==> config.mk <==
export PLATFORM = ihp-sg13g2
export DESIGN_NAME = cl_conveyer_tap
export DESIGN_NICKNAME = d
export VERILOG_FILES = /design/src/rtl/cl_conveyer_tap.sv
export SDC_FILE = /design/constraint.sdc
export NUM_CORES = 1
export LEC_CHECK = 0
export BUFFER_PORTS_ARGS = -buffer_cell sg13g2_buf_2
export CORE_ASPECT_RATIO = 1.75
export CORE_MARGIN = 24
export CORE_UTILIZATION = 52
export CTS_BUF_LIST = sg13g2_buf_8
export CTS_CLUSTER_SIZE = 5
export DETAILED_ROUTE_END_ITERATION = 7
export MAX_ROUTING_LAYER = Metal4
export PLACE_DENSITY = 0.7
export SLEW_MARGIN = 30
export SYNTH_ARGS = -nofsm -noshare
export SYNTH_HDL_FRONTEND = slang
export SYNTH_SLANG_ARGS = --single-unit
==> constraint.sdc <==
create_clock -name clock_i -period 1.9 [get_ports clock_i]
set_clock_uncertainty 0.05 [all_clocks]
set_input_delay 0.19 -clock clock_i [delete_from_list [all_inputs] [get_ports clock_i]]
set_output_delay 0.19 -clock clock_i [all_outputs]
set_load 0.02 [all_outputs]
==> src/rtl/cl_conveyer_tap.sv <==
// cl_conveyer_tap: store-and-forward job buffer between a conveyer low-priority port and a
// local PairHMM worker. Escape mode cut-through drains jobs that cannot fit in the buffer.
module cl_conveyer_tap #(
  parameter type         T         = logic [7:0],
  parameter int unsigned DEPTH     = 16,
  parameter bit          STORE_FWD = 1'b1
) (
  input  logic                     clock_i,
  input  logic                     reset_n_i,
  input  T                         in_tdata,
  input  logic                     in_tlast,
  input  logic                     in_tvalid,
  output logic                     in_tready,
  output T                         out_tdata,
  output logic                     out_tlast,
  output logic                     out_tvalid,
  input  logic                     out_tready,
  output logic [$clog2(DEPTH):0]   level_o,
  output logic [$clog2(DEPTH):0]   jobs_o,
  output logic                     oversize_o
);

  localparam int unsigned AW = $clog2(DEPTH);
  localparam logic [AW:0]   FULL_CNT = (AW+1)'(DEPTH);
  localparam logic [AW:0]   ZERO_CNT = (AW+1)'(0);
  localparam logic [AW:0]   CNT_ONE  = (AW+1)'(1);
  localparam logic [AW-1:0] PTR_ONE  = AW'(1);

  typedef enum logic [0:0] {
    IDLE_ST  = 1'b0,
    DRAIN_ST = 1'b1
  } state_e;

  T              mem_data_r [DEPTH];
  logic          mem_last_r [DEPTH];
  logic [AW-1:0] wr_ptr_r;
  logic [AW-1:0] rd_ptr_r;
  logic [AW:0]   level_r;
  logic [AW:0]   jobs_r;
  logic          oversize_r;
  state_e        state_r;
  state_e        state_nxt_s;
  logic          wr_s;
  logic          rd_s;
  logic          drain_s;

  // Ready looks only at the registered level, so there is no path from out_tready.
  assign in_tready  = (level_r != FULL_CNT);
  assign wr_s       = in_tvalid && in_tready;
  assign rd_s       = out_tvalid && out_tready;
  assign drain_s    = (state_r == DRAIN_ST);
  assign out_tdata  = mem_data_r[rd_ptr_r];
  assign out_tlast  = mem_last_r[rd_ptr_r];
  assign level_o    = level_r;
  assign jobs_o     = jobs_r;
  assign oversize_o = oversize_r;

  // Presentation gate: a job is offered only once its tlast word is held, unless draining.
  always_comb begin
    if (STORE_FWD) begin
      out_tvalid = (level_r != ZERO_CNT) && ((jobs_r != ZERO_CNT) || drain_s);
    end else begin
      out_tvalid = (level_r != ZERO_CNT);
    end
  end

  // Escape FSM: a full buffer holding no complete job can never present, so cut through.
  always_comb begin
    state_nxt_s = state_r;
    case (state_r)
      IDLE_ST: begin
        if (STORE_FWD && (level_r == FULL_CNT) && (jobs_r == ZERO_CNT)) begin
          state_nxt_s = DRAIN_ST;
        end else begin
          state_nxt_s = IDLE_ST;
        end
      end
      DRAIN_ST: begin
        if (rd_s && out_tlast) begin
          state_nxt_s = IDLE_ST;
        end else begin
          state_nxt_s = DRAIN_ST;
        end
      end
      default: state_nxt_s = IDLE_ST;
    endcase
  end

  // Storage write port; entries outside [rd_ptr, rd_ptr+level) are never observed.
  always_ff @(posedge clock_i) begin
    if (wr_s) begin
      mem_data_r[wr_ptr_r] <= in_tdata;
      mem_last_r[wr_ptr_r] <= in_tlast;
    end
  end

  // Pointers, occupancy/job counters, FSM state and sticky oversize flag.
  always_ff @(posedge clock_i or negedge reset_n_i) begin
    if (!reset_n_i) begin
      wr_ptr_r   <= '0;
      rd_ptr_r   <= '0;
      level_r    <= ZERO_CNT;
      jobs_r     <= ZERO_CNT;
      state_r    <= IDLE_ST;
      oversize_r <= 1'b0;
    end else begin
      if (wr_s) begin
        wr_ptr_r <= wr_ptr_r + PTR_ONE;
      end
      if (rd_s) begin
        rd_ptr_r <= rd_ptr_r + PTR_ONE;
      end
      if (wr_s && !rd_s) begin
        level_r <= level_r + CNT_ONE;
      end else if (rd_s && !wr_s) begin
        level_r <= level_r - CNT_ONE;
      end
      if ((wr_s && in_tlast) && !(rd_s && out_tlast)) begin
        jobs_r <= jobs_r + CNT_ONE;
      end else if ((rd_s && out_tlast) && !(wr_s && in_tlast)) begin
        jobs_r <= jobs_r - CNT_ONE;
      end
      state_r <= state_nxt_s;
      if ((state_r == IDLE_ST) && (state_nxt_s == DRAIN_ST)) begin
        oversize_r <= 1'b1;
      end
    end
  end

endmodule

==> impl_metrics.prom, run 1 <==
# TYPE chip_impl_metric gauge
chip_impl_metric{name="timing.final.crit_period",unit="ps"} 1760
chip_impl_metric{name="ir_drop",unit="uV"} 12600
chip_impl_metric{name="cp_required",unit="ps"} 1660
chip_impl_metric{name="clkSinkCount",unit=""} 164
chip_impl_metric{name="initial_utilization",unit=""} 0.536
chip_impl_metric{name="critical_path.n_buffers_inverters",unit=""} 3
chip_impl_metric{name="wl_per_cell",unit="um"} 32.5
chip_impl_metric{name="drtIter0Drc",unit=""} 310
chip_impl_info{name="r2r_end",value="mem_data_r[0][4]$_DFFE_PP_"} 1
chip_impl_metric{name="cts_made_buffers",unit=""} 49
chip_impl_metric{name="final_min_period_over_clock_period",unit=""} 0.925
chip_impl_metric{name="fmaxAchievable",unit="GHz"} 0.569
chip_impl_metric{name="coreArea",unit="um2"} 26200
chip_impl_info{name="timing.setup.critical_path_class",value="reg -> out"} 1
chip_impl_metric{name="cts_clk_pin_slew_worst_paths",unit="ps"} 30
chip_impl_metric{name="post-cts-setup-buffer-count",unit=""} 0
chip_impl_metric{name="postRouteAntennaNets",unit=""} 0
chip_impl_metric{name="detailroute.wirelength.metal4",unit="um"} 804
chip_impl_info{name="clk_root_buffer_cell",value="sg13g2_buf_8"} 1
chip_impl_metric{name="place.detailed.instances",unit=""} 700
chip_impl_metric{name="h-tree-depth",unit=""} 5
chip_impl_metric{name="first_global_vias",unit=""} 4978
chip_impl_metric{name="rows",unit=""} 56
chip_impl_info{name="most_common_cell_after_layout_fill_and_taps_aside",value="sg13g2_dfrbpq_1"} 1
chip_impl_metric{name="place.port_buffers",unit=""} 34
chip_impl_metric{name="max_slew.worst_pin.slew",unit="ps"} 416
chip_impl_metric{name="slew_viol_final",unit=""} 0
chip_impl_metric{name="synth_sequential_area_ratio",unit=""} 0.571
chip_impl_metric{name="route.metal3.wl",unit="mm"} 9.73
chip_impl_metric{name="synth_seq_cells",unit=""} 164
chip_impl_metric{name="totalNegativeSetupSlack",unit="ps"} 0
chip_impl_metric{name="final_hold_viol_count",unit=""} 0
chip_impl_metric{name="synthCells",unit=""} 511
chip_impl_metric{name="drt-metal2-wl",unit="mm"} 13.9
chip_impl_metric{name="post-route-cell-area",unit="um2"} 16500
chip_impl_info{name="synth_top_area_cell",value="sg13g2_dfrbpq_1"} 1
chip_impl_metric{name="dieWidth",unit="um"} 172
chip_impl_info{name="worstHoldPathType",value="in -> reg"} 1
chip_impl_metric{name="synth_largest_type_area_fraction",unit=""} 0.571
chip_impl_info{name="timing.critical_path.cells",value="buf_2, buf_1, mux4_1, mux4_1, buf_2"} 1
chip_impl_metric{name="fp.dieArea",unit="um2"} 45800
chip_impl_metric{name="drv_fanout",unit=""} 1
chip_impl_metric{name="power-per-cell-area",unit="nW/um2"} 889
chip_impl_metric{name="grt_usage",unit=""} 0.102
chip_impl_metric{name="worst_reg_to_reg_path_cell_count",unit=""} 7
chip_impl_metric{name="post_layout_instance_count_excluding_filler_cells",unit=""} 753
chip_impl_metric{name="ys.warnings.count",unit=""} 1
chip_impl_metric{name="vias_per_inst",unit=""} 6.04
chip_impl_info{name="top_area_cells_in_the_synthesized_netlist",value="sg13g2_dfrbpq_1 57%, sg13g2_mux2_1 19%, sg13g2_mux4_1 11%, sg13g2_xnor2_1 1.5%, sg13g2_buf_8 1.5%"} 1
chip_impl_info{name="failed_checks",value="max-fanout violations"} 1
chip_impl_metric{name="taps",unit=""} 0
chip_impl_metric{name="pin_count",unit=""} 35
chip_impl_metric{name="diodes",unit=""} 0
chip_impl_metric{name="grt_pass1_wl",unit="mm"} 37.0
chip_impl_metric{name="vias",unit=""} 4550
chip_impl_metric{name="synthesis.area",unit="um2"} 14100
chip_impl_metric{name="timing.critical_path.arrival",unit="ps"} 1520
chip_impl_metric{name="layout-drive-gt1-share",unit=""} 0.145
chip_impl_info{name="worst_setup_path_startpoint",value="rd_ptr_r[1]$_DFFE_PN0P_"} 1
chip_impl_metric{name="total_power",unit="W"} 0.0146
chip_impl_metric{name="avgSynthCellArea",unit="um2"} 27.5
chip_impl_metric{name="critical_path_peak_fanout",unit=""} 8
chip_impl_info{name="worst_setup_path_start_kind",value="flop"} 1
chip_impl_info{name="run_status",value="finished, violations left"} 1
chip_impl_metric{name="clk_latency",unit="ps"} 300
chip_impl_metric{name="final_estimated_routing_congestion_in_global_placement",unit=""} 0.593
chip_impl_metric{name="drc_errors",unit=""} 0
chip_impl_metric{name="ff2ff_setup_slack",unit="ps"} 170
chip_impl_metric{name="area.growth.synth_to_final",unit="%"} 17.1
chip_impl_info{name="tritoncts",value="built"} 1
chip_impl_metric{name="path_depth",unit=""} 5
chip_impl_metric{name="detailed_place_hpwl",unit="mm"} 17.7
chip_impl_metric{name="nets",unit=""} 764
chip_impl_metric{name="slew_headroom",unit=""} 0.834
chip_impl_info{name="critPathTopFamily",value="buffers and inverters"} 1
chip_impl_metric{name="cpPeakStageDelay",unit="ps"} 290
chip_impl_metric{name="maxCapViolCount",unit=""} 0
chip_impl_metric{name="ctsHoldBuffers",unit=""} 0
chip_impl_metric{name="setup_viol",unit=""} 0
chip_impl_metric{name="detail_route.wirelength",unit="mm"} 24.5
chip_impl_metric{name="num-fill-cells",unit=""} 1215
chip_impl_metric{name="drt_pre_antenna_iters",unit=""} 4
chip_impl_metric{name="floorplan.die.height",unit="um"} 266
chip_impl_metric{name="leakage",unit="nW"} 727
chip_impl_metric{name="cts_max_path_buffers",unit=""} 3
chip_impl_info{name="rsz_0062_raised_after_global_routing",value="no"} 1
chip_impl_info{name="setup.worst_path.end",value="out_tdata[5]"} 1
chip_impl_metric{name="yosys.cell_types.count",unit=""} 29
chip_impl_metric{name="dpl-instance-area",unit="um2"} 15300
chip_impl_info{name="start_of_the_worst_register_to_register_path",value="level_o[0]$_DFFE_PN0P_"} 1
chip_impl_info{name="critical_path.slowest_cell",value="sg13g2_dfrbpq_1"} 1
chip_impl_metric{name="gr-total-overflow",unit=""} 0
chip_impl_metric{name="grt_antenna_before_repair",unit=""} 0
chip_impl_info{name="critPathCaptureType",value="output port"} 1
chip_impl_metric{name="pin_count_of_the_biggest_net_entering_global_routing",unit=""} 17
chip_impl_metric{name="finalHoldWorstSlack",unit="ps"} 38.0
chip_impl_info{name="highest_count_cells_in_the_layout_ignoring_fill_and_taps",value="164 x sg13g2_dfrbpq_1, 149 x sg13g2_mux2_1, 144 x sg13g2_tiehi"} 1
-- per-stage QoR --
stage / setup slack [ps] / utilization
2_1_floorplan: 331 / -
3_3_place_gp: 159 / 0.582
3_5_place_dp: 120 / 0.582
4_1_cts: 23.3 / 0.627
5_1_grt: 17.2 / 0.628
6_report: 142 / 0.628
-- area by class of cell --
class	count	area (um2)	area share
flip-flops and latches	164	8030	0.488
multi-input cells	288	5360	0.326
clock buffers	49	1160	0.0702
tie cells	144	1050	0.0635
repair buffers	100	824	0.0500
clock inverters	4	21.8	0.00132
inverters	4	21.8	0.00132
-- power breakdown --
| part | internal (W) | switching (W) |
|---|---|---|
| Clock | 0.00189 | 0.00103 |
| Combinational | 0.00246 | 0.00157 |
| Sequential | 0.00697 | 0.000713 |
-- state kept, by name, summed over array words and instances, names as in the netlist --
| name | cells |
|---|---|
| mem_data_r | 128 |
| mem_last_r | 16 |
| jobs_o | 5 |
| level_o | 5 |
| rd_ptr_r | 4 |
| wr_ptr_r | 4 |
| drain_s | 1 |
| oversize_o | 1 |
-- metal layers --
layer	global-route usage	vias to the layer above	share of wire
Metal5	-	-	0
Metal4	0.00391	0	0.033
Metal3	0.104	75	0.40
Metal2	0.197	2107	0.57
Metal1	-	2368	-
-- cell families after synthesis --
kind of cell,count (synthesis),share of synthesized area
mux,196,0.313
flops,164,0.571
simple gates,66,0.0428
buf+inv,58,0.0470
xor+xnor,19,0.0196
compound gates,7,0.00554
other cells,1,0.000516
-- cell usage after synthesis --
master and count:
sg13g2_nand4_1 3, sg13g2_xnor2_1 15, sg13g2_a21o_1 1, sg13g2_o21ai_1 2, sg13g2_nand2_1 20, sg13g2_buf_1 26
sg13g2_nand3_1 5, sg13g2_a21oi_2 1, sg13g2_nor2_1 9, sg13g2_nor2b_1 5, sg13g2_and4_2 2, sg13g2_nor4_1 2
sg13g2_buf_8 9, sg13g2_nor4_2 2, sg13g2_mux2_2 5, sg13g2_nor3_2 1, sg13g2_a22oi_1 3, sg13g2_mux4_1 42
sg13g2_nor3_1 5, sg13g2_xor2_1 4, sg13g2_buf_2 7, sg13g2_buf_4 12, sg13g2_or2_1 2, sg13g2_tiehi 1
sg13g2_nand2b_1 3, sg13g2_dfrbpq_1 164, sg13g2_mux2_1 149, sg13g2_and2_1 7, sg13g2_inv_1 4
-- how the worst min path moves through the flow --
stage,start,endpoint,slack [ps],cells after the start
floorplan,reset_n_i,drain_s$_DFF_PN0_,240,0
global placement,jobs_o[4]$_DFFE_PN0P_,jobs_o[4]$_DFFE_PN0P_,230,1
detailed placement,jobs_o[4]$_DFFE_PN0P_,jobs_o[4]$_DFFE_PN0P_,250,1
CTS,in_tdata[7],mem_data_r[4][7]$_DFFE_PP_,20,2
global route,in_tdata[7],mem_data_r[4][7]$_DFFE_PP_,8,2
finish,in_tdata[7],mem_data_r[4][7]$_DFFE_PP_,40,2
-- repair_timing --
action | 4_1_cts | 5_1_grt
endpoints found under the setup margin | 5 | 14
resized for setup | 5 | 7
pin swaps | 0 | 0
Note: power is estimated with default switching activity, not from simulation.
==> inputs of run 2 (changes only) <==
- PLACE_DENSITY: 0.7 -> 0.72
- SETUP_SLACK_MARGIN: default -> 0.2
==> impl_metrics.prom, run 2 (synthesized netlist as in run 1, its figures left out) <==
# TYPE chip_impl_metric gauge
chip_impl_metric{name="final_estimated_routing_congestion_in_global_placement",unit=""} 0.579
chip_impl_metric{name="cts_max_path_buffers",unit=""} 3
chip_impl_metric{name="detailed_place_hpwl",unit="mm"} 17.7
chip_impl_info{name="largest_registers",value="mem_data_r: 128 flops, mem_last_r: 16 flops"} 1
chip_impl_info{name="largest_register_by_flop_count",value="mem_data_r"} 1
chip_impl_metric{name="vias",unit=""} 4525
chip_impl_metric{name="clk_latency",unit="ps"} 300
chip_impl_metric{name="largest_reg_flops",unit=""} 128
chip_impl_metric{name="nets",unit=""} 768
chip_impl_metric{name="ir_drop",unit="uV"} 13500
chip_impl_metric{name="coreArea",unit="um2"} 26200
chip_impl_info{name="critPathCaptureType",value="flop"} 1
chip_impl_metric{name="drt_pre_antenna_iters",unit=""} 4
chip_impl_metric{name="fp.dieArea",unit="um2"} 45800
chip_impl_metric{name="cpPeakStageDelay",unit="ps"} 360
chip_impl_metric{name="h-tree-depth",unit=""} 5
chip_impl_info{name="worst_setup_path_startpoint",value="level_o[0]$_DFFE_PN0P_"} 1
chip_impl_metric{name="drv_fanout",unit=""} 1
chip_impl_metric{name="gr-total-overflow",unit=""} 0
chip_impl_info{name="clk_root_buffer_cell",value="sg13g2_buf_8"} 1
chip_impl_metric{name="timing.critical_path.arrival",unit="ps"} 1800
chip_impl_metric{name="wl_per_cell",unit="um"} 31.7
chip_impl_metric{name="slew_viol_final",unit=""} 0
chip_impl_metric{name="finalHoldWorstSlack",unit="ps"} 42.8
chip_impl_info{name="tritoncts",value="built"} 1
chip_impl_metric{name="ff2ff_setup_slack",unit="ps"} 230
chip_impl_metric{name="route.metal3.wl",unit="mm"} 9.46
chip_impl_metric{name="drt-metal2-wl",unit="mm"} 14.2
chip_impl_metric{name="postRouteAntennaNets",unit=""} 0
chip_impl_metric{name="grt_usage",unit=""} 0.100
chip_impl_info{name="most_common_cell_after_layout_fill_and_taps_aside",value="sg13g2_dfrbpq_1"} 1
chip_impl_info{name="start_of_the_worst_register_to_register_path",value="level_o[0]$_DFFE_PN0P_"} 1
chip_impl_info{name="highest_count_cells_in_the_layout_ignoring_fill_and_taps",value="162 x sg13g2_dfrbpq_1, 149 x sg13g2_mux2_1, 144 x sg13g2_tiehi"} 1
chip_impl_metric{name="rows",unit=""} 56
chip_impl_metric{name="cp_required",unit="ps"} 2030
chip_impl_info{name="timing.setup.critical_path_class",value="reg -> reg"} 1
chip_impl_info{name="setup.worst_path.end",value="mem_data_r[8][7]$_DFFE_PP_"} 1
chip_impl_metric{name="layout-drive-gt1-share",unit=""} 0.161
chip_impl_metric{name="leakage",unit="nW"} 721
chip_impl_info{name="run_status",value="finished, violations left"} 1
chip_impl_metric{name="pin_count_of_the_biggest_net_entering_global_routing",unit=""} 17
chip_impl_info{name="failed_checks",value="max-fanout violations"} 1
chip_impl_metric{name="maxCapViolCount",unit=""} 0
chip_impl_metric{name="power-per-cell-area",unit="nW/um2"} 888
chip_impl_metric{name="detailroute.wirelength.metal4",unit="um"} 380
chip_impl_metric{name="critical_path_peak_fanout",unit=""} 7
chip_impl_metric{name="final_min_period_over_clock_period",unit=""} 0.880
chip_impl_metric{name="setup_viol",unit=""} 0
chip_impl_metric{name="post_layout_instance_count_excluding_filler_cells",unit=""} 757
chip_impl_metric{name="place.port_buffers",unit=""} 34
chip_impl_metric{name="floorplan.die.height",unit="um"} 266
chip_impl_metric{name="drc_errors",unit=""} 0
chip_impl_metric{name="critical_path.n_buffers_inverters",unit=""} 1
chip_impl_info{name="rsz_0062_raised_after_global_routing",value="yes"} 1
chip_impl_info{name="critical-path-top-cell-by-count",value="sg13g2_nand2_1"} 1
chip_impl_metric{name="drtIter0Drc",unit=""} 176
chip_impl_metric{name="dieWidth",unit="um"} 172
chip_impl_metric{name="initial_utilization",unit=""} 0.536
chip_impl_metric{name="slew_headroom",unit=""} 0.856
chip_impl_metric{name="cts_clk_pin_slew_worst_paths",unit="ps"} 30
chip_impl_metric{name="max_slew.worst_pin.slew",unit="ps"} 360
chip_impl_metric{name="timing.final.crit_period",unit="ps"} 1670
chip_impl_metric{name="fmaxAchievable",unit="GHz"} 0.598
chip_impl_metric{name="vias_per_inst",unit=""} 5.98
chip_impl_metric{name="ctsHoldBuffers",unit=""} 0
chip_impl_metric{name="place.detailed.instances",unit=""} 698
chip_impl_metric{name="grt_pass1_wl",unit="mm"} 36.8
chip_impl_info{name="r2r_end",value="mem_data_r[8][7]$_DFFE_PP_"} 1
chip_impl_metric{name="pin_count",unit=""} 35
chip_impl_metric{name="path_depth",unit=""} 7
chip_impl_metric{name="cts_made_buffers",unit=""} 49
chip_impl_info{name="critPathTopFamily",value="simple AND/OR/NAND/NOR gates"} 1
chip_impl_info{name="timing.critical_path.cells",value="nor4_2, nand2_1, nand2_1, nor3_1, nand2_1, buf_8, mux2_1"} 1
chip_impl_metric{name="totalNegativeSetupSlack",unit="ps"} 0
chip_impl_info{name="critical_path.slowest_cell",value="sg13g2_nand2_1"} 1
chip_impl_metric{name="taps",unit=""} 0
chip_impl_metric{name="detail_route.wirelength",unit="mm"} 24.0
chip_impl_metric{name="clkSinkCount",unit=""} 164
chip_impl_metric{name="area.growth.synth_to_final",unit="%"} 18.3
chip_impl_metric{name="grt_antenna_before_repair",unit=""} 0
chip_impl_metric{name="first_global_vias",unit=""} 4955
chip_impl_info{name="worst_setup_path_start_kind",value="flop"} 1
chip_impl_info{name="worstHoldPathType",value="in -> async"} 1
chip_impl_metric{name="final_hold_viol_count",unit=""} 0
chip_impl_metric{name="worst_reg_to_reg_path_cell_count",unit=""} 7
chip_impl_metric{name="diodes",unit=""} 0
run 2: cell types whose count changed in the layout (fill, tap and decap cells not counted):
cell and change:
sg13g2_buf_1 -5, sg13g2_buf_4 +2, sg13g2_buf_8 +7, sg13g2_dfrbpq_1 -2
sg13g2_dfrbpq_2 +2, sg13g2_nand2_1 -1, sg13g2_nand2_2 +1, sg13g2_nor2_1 -1
sg13g2_nor2_2 +1
run 2: worst min-delay path by stage:
stage / start / end / cells past startpoint
after floorplan: reset_n_i / drain_s$_DFF_PN0_ / 0
after global placement: jobs_o[4]$_DFFE_PN0P_ / jobs_o[4]$_DFFE_PN0P_ / 1
after detailed placement: jobs_o[4]$_DFFE_PN0P_ / jobs_o[4]$_DFFE_PN0P_ / 1
after CTS: reset_n_i / jobs_o[2]$_DFFE_PN0P_ / 1
after global routing: reset_n_i / jobs_o[2]$_DFFE_PN0P_ / 1
final: reset_n_i / jobs_o[2]$_DFFE_PN0P_ / 1
run 2: through the flow:
stage | total power (W) | instance area (um2) | util | setup slack (ps)
detailed placement | 0.0118 | 15300 | 0.583 | 172
floorplan | 0.0108 | 15100 | - | 331
finish | 0.0148 | 16600 | 0.635 | 229
CTS | 0.0148 | 16500 | 0.631 | 177
global route | 0.0154 | 16600 | 0.635 | 92.1
global placement | 0.0117 | 15300 | 0.583 | 247
run 2: layout make-up:
type	count	area (um2)
Multi-Input combinational cell	288	5370
Fill cell	1204	9580
Inverter	4	21.8
Clock buffer	49	1160
Timing Repair Buffer	104	982
Tie cell	144	1050
Clock inverter	4	21.8
Sequential cell	164	8040
run 2: repair_timing:
item,CTS,global route
endpoints found under the setup margin,17,56
setup buffers,0,6
pin swaps,0,2
gates resized for setup,19,10
run 2: power breakdown:
group / switching, W / internal (W)
Combinational: 0.00160 / 0.00256
Clock: 0.00103 / 0.00189
Sequential: 0.000713 / 0.00698
Total: 0.00334 / 0.0114
run 2: metal layers:
layer,vias up,share of wire,GRT usage
Metal5,-,0,-
Metal4,0,0.016,0.00186
Metal3,57,0.39,0.102
Metal2,2091,0.59,0.196
Metal1,2377,-,-
run 2: worst reg2reg max path: stages, from the launching register on:
cell and delay [ps]:
sg13g2_dfrbpq_1 260, sg13g2_nor4_2 110, sg13g2_nand2_1 80, sg13g2_nand2_1 120, sg13g2_nor3_1 250, sg13g2_nand2_1 360
sg13g2_buf_8 180, sg13g2_mux2_1 140
==> inputs of run 3 (changes only) <==
- RECOVER_POWER: default -> 25
- REMOVE_ABC_BUFFERS: default -> 1
==> impl_metrics.prom, run 3 (synthesized netlist as in run 1, its figures left out) <==
# TYPE chip_impl_metric gauge
chip_impl_info{name="run_status",value="finished, violations left"} 1
chip_impl_info{name="failed_checks",value="max-fanout violations"} 1
chip_impl_metric{name="initial_utilization",unit=""} 0.536
chip_impl_metric{name="place.detailed.instances",unit=""} 697
chip_impl_info{name="worstHoldPathType",value="in -> reg"} 1
chip_impl_metric{name="dpl-instance-area",unit="um2"} 15200
chip_impl_metric{name="ir_drop",unit="uV"} 15400
chip_impl_metric{name="wl_per_cell",unit="um"} 29.7
chip_impl_info{name="timing.setup.critical_path_class",value="reg -> reg"} 1
chip_impl_info{name="highest_count_cells_in_the_layout_ignoring_fill_and_taps",value="161 x sg13g2_dfrbpq_1, 149 x sg13g2_mux2_1, 144 x sg13g2_tiehi"} 1
chip_impl_metric{name="fmaxAchievable",unit="GHz"} 0.611
chip_impl_metric{name="place.port_buffers",unit=""} 34
chip_impl_metric{name="largest_reg_flops",unit=""} 128
chip_impl_info{name="largest_register_by_flop_count",value="mem_data_r"} 1
chip_impl_metric{name="area_of_combinational_cells_with_multiple_inputs",unit="um2"} 5350
chip_impl_info{name="worst_setup_path_startpoint",value="level_o[0]$_DFFE_PN0P_"} 1
chip_impl_metric{name="final_hold_viol_count",unit=""} 0
chip_impl_info{name="rsz_0062_raised_after_global_routing",value="yes"} 1
chip_impl_info{name="clk_root_buffer_cell",value="sg13g2_buf_8"} 1
chip_impl_metric{name="pin_count_of_the_biggest_net_entering_global_routing",unit=""} 17
chip_impl_metric{name="cts_max_path_buffers",unit=""} 3
chip_impl_metric{name="grt_antenna_before_repair",unit=""} 0
chip_impl_metric{name="grt_usage",unit=""} 0.0942
chip_impl_metric{name="slew_headroom",unit=""} 0.863
chip_impl_metric{name="setup_slack",unit="ps"} 264
chip_impl_metric{name="pre_cts_slack",unit="ps"} 195
chip_impl_metric{name="leakage",unit="nW"} 727
chip_impl_metric{name="drv_fanout",unit=""} 1
chip_impl_metric{name="power-per-cell-area",unit="nW/um2"} 888
chip_impl_info{name="tritoncts",value="built"} 1
chip_impl_metric{name="dieWidth",unit="um"} 172
chip_impl_metric{name="postRouteAntennaNets",unit=""} 0
chip_impl_metric{name="maxCapViolCount",unit=""} 0
chip_impl_metric{name="cts_made_buffers",unit=""} 49
chip_impl_metric{name="route.metal3.wl",unit="mm"} 9.04
chip_impl_metric{name="detail_route.wirelength",unit="mm"} 22.4
chip_impl_info{name="largest_registers",value="mem_data_r: 128 flops, mem_last_r: 16 flops"} 1
chip_impl_metric{name="fp.dieArea",unit="um2"} 45800
chip_impl_metric{name="setup_viol",unit=""} 0
chip_impl_metric{name="layout-drive-gt1-share",unit=""} 0.134
chip_impl_metric{name="finalHoldWorstSlack",unit="ps"} 40.9
chip_impl_metric{name="post-route-cell-area",unit="um2"} 16500
chip_impl_metric{name="area.growth.synth_to_final",unit="%"} 17.5
chip_impl_metric{name="drc_errors",unit=""} 0
chip_impl_metric{name="taps",unit=""} 0
chip_impl_metric{name="detailed_place_hpwl",unit="mm"} 17.2
chip_impl_metric{name="gr-total-overflow",unit=""} 0
chip_impl_metric{name="max_slew.worst_pin.slew",unit="ps"} 343
chip_impl_metric{name="cp_required",unit="ps"} 2030
chip_impl_metric{name="h-tree-depth",unit=""} 5
chip_impl_info{name="critPathCaptureType",value="flop"} 1
chip_impl_metric{name="final_estimated_routing_congestion_in_global_placement",unit=""} 0.595
chip_impl_metric{name="post_layout_instance_count_excluding_filler_cells",unit=""} 753
chip_impl_metric{name="detailroute.wirelength.metal4",unit="um"} 283
chip_impl_metric{name="final_min_period_over_clock_period",unit=""} 0.861
chip_impl_metric{name="grt_pass1_wl",unit="mm"} 35.3
chip_impl_metric{name="timing.critical_path.arrival",unit="ps"} 1770
chip_impl_metric{name="vias",unit=""} 4418
chip_impl_metric{name="drt-metal2-wl",unit="mm"} 13.0
chip_impl_metric{name="floorplan.die.height",unit="um"} 266
chip_impl_metric{name="clk_latency",unit="ps"} 300
chip_impl_metric{name="cts_clk_pin_slew_worst_paths",unit="ps"} 30
chip_impl_metric{name="drtIter0Drc",unit=""} 170
chip_impl_metric{name="slew_viol_final",unit=""} 0
chip_impl_metric{name="rows",unit=""} 56
chip_impl_info{name="start_of_the_worst_register_to_register_path",value="level_o[0]$_DFFE_PN0P_"} 1
chip_impl_metric{name="first_global_vias",unit=""} 5009
chip_impl_metric{name="vias_per_inst",unit=""} 5.87
chip_impl_metric{name="clkSinkCount",unit=""} 164
chip_impl_metric{name="timing.final.crit_period",unit="ps"} 1640
chip_impl_metric{name="pin_count",unit=""} 35
chip_impl_metric{name="diodes",unit=""} 0
chip_impl_info{name="worst_setup_path_start_kind",value="flop"} 1
chip_impl_metric{name="drt_pre_antenna_iters",unit=""} 4
chip_impl_info{name="most_common_cell_after_layout_fill_and_taps_aside",value="sg13g2_dfrbpq_1"} 1
chip_impl_metric{name="critical_path_peak_fanout",unit=""} 8
chip_impl_metric{name="coreArea",unit="um2"} 26200
chip_impl_metric{name="nets",unit=""} 764
chip_impl_info{name="min-delay-start",value="in_tdata[0]"} 1
chip_impl_metric{name="num-fill-cells",unit=""} 1206
chip_impl_metric{name="seq_area",unit="um2"} 8040
run 3: area by class of cell:
class	count	area share
clock buffer	49	0.0700
clock inverter	4	0.00132
inverter	4	0.00132
multi-input combinational	288	0.324
sequential	164	0.487
tie	144	0.0633
timing repair buffer	100	0.0537
run 3: layer usage:
layer | share of wire | up-vias | track usage
Metal1 | - | 2369 | -
Metal2 | 0.58 | 2015 | 0.181
Metal3 | 0.40 | 34 | 0.100
Metal4 | 0.013 | 0 | 0
Metal5 | 0 | - | -
run 3: path summary, 6_finish.rpt:
| kind | depth (start not counted) | to | slack [ps] |
|---|---|---|---|
| hold / removal | 2 | mem_data_r[15][0]$_DFFE_PP_ | 40 |
| hold reg to reg | 1 | jobs_o[4]$_DFFE_PN0P_ | 240 |
| max in group asynchronous | 2 | wr_ptr_r[2]$_DFFE_PN0P_ | 1330 |
| min in group asynchronous | 1 | level_o[0]$_DFFE_PN0P_ | 140 |
| setup reg to reg | 7 | mem_data_r[9][5]$_DFFE_PP_ | 260 |
| setup / recovery | 7 | mem_data_r[9][5]$_DFFE_PP_ | 260 |
run 3: what timing repair did:
| item | in CTS | in global routing |
|---|---|---|
| pin swaps | 1 | 1 |
| gates cloned | 0 | 0 |
| setup buffers | 1 | 2 |
| hold buffers | 0 | 0 |
| resized for setup | 17 | 9 |
| endpoints found under the setup margin | 12 | 57 |
run 3: worst max-delay path: stages, from the launching register on:
cell and delay (ps):
sg13g2_dfrbpq_1 250, sg13g2_nor4_2 80, sg13g2_a21oi_2 200, sg13g2_nand2_1 160
sg13g2_nor2_1 160, sg13g2_nand2_1 270, sg13g2_buf_2 190, sg13g2_mux2_1 150
run 3: power breakdown:
| group | total, W | internal, W | switching [W] |
|---|---|---|---|
| clock network | 0.00290 | 0.00189 | 0.00101 |
| registers | 0.00769 | 0.00698 | 0.000708 |
| logic | 0.00408 | 0.00252 | 0.00156 |
| total | 0.0147 | 0.0114 | 0.00328 |
run 3: through the flow:
step	setup TNS [ps]	utilization	power [W]
2_1_floorplan	-4110	-	0.0107
3_3_place_gp	0	0.581	0.0116
3_5_place_dp	0	0.581	0.0118
4_1_cts	0	0.630	0.0148
5_1_grt	0	0.630	0.0153
6_report	0	0.630	0.0147
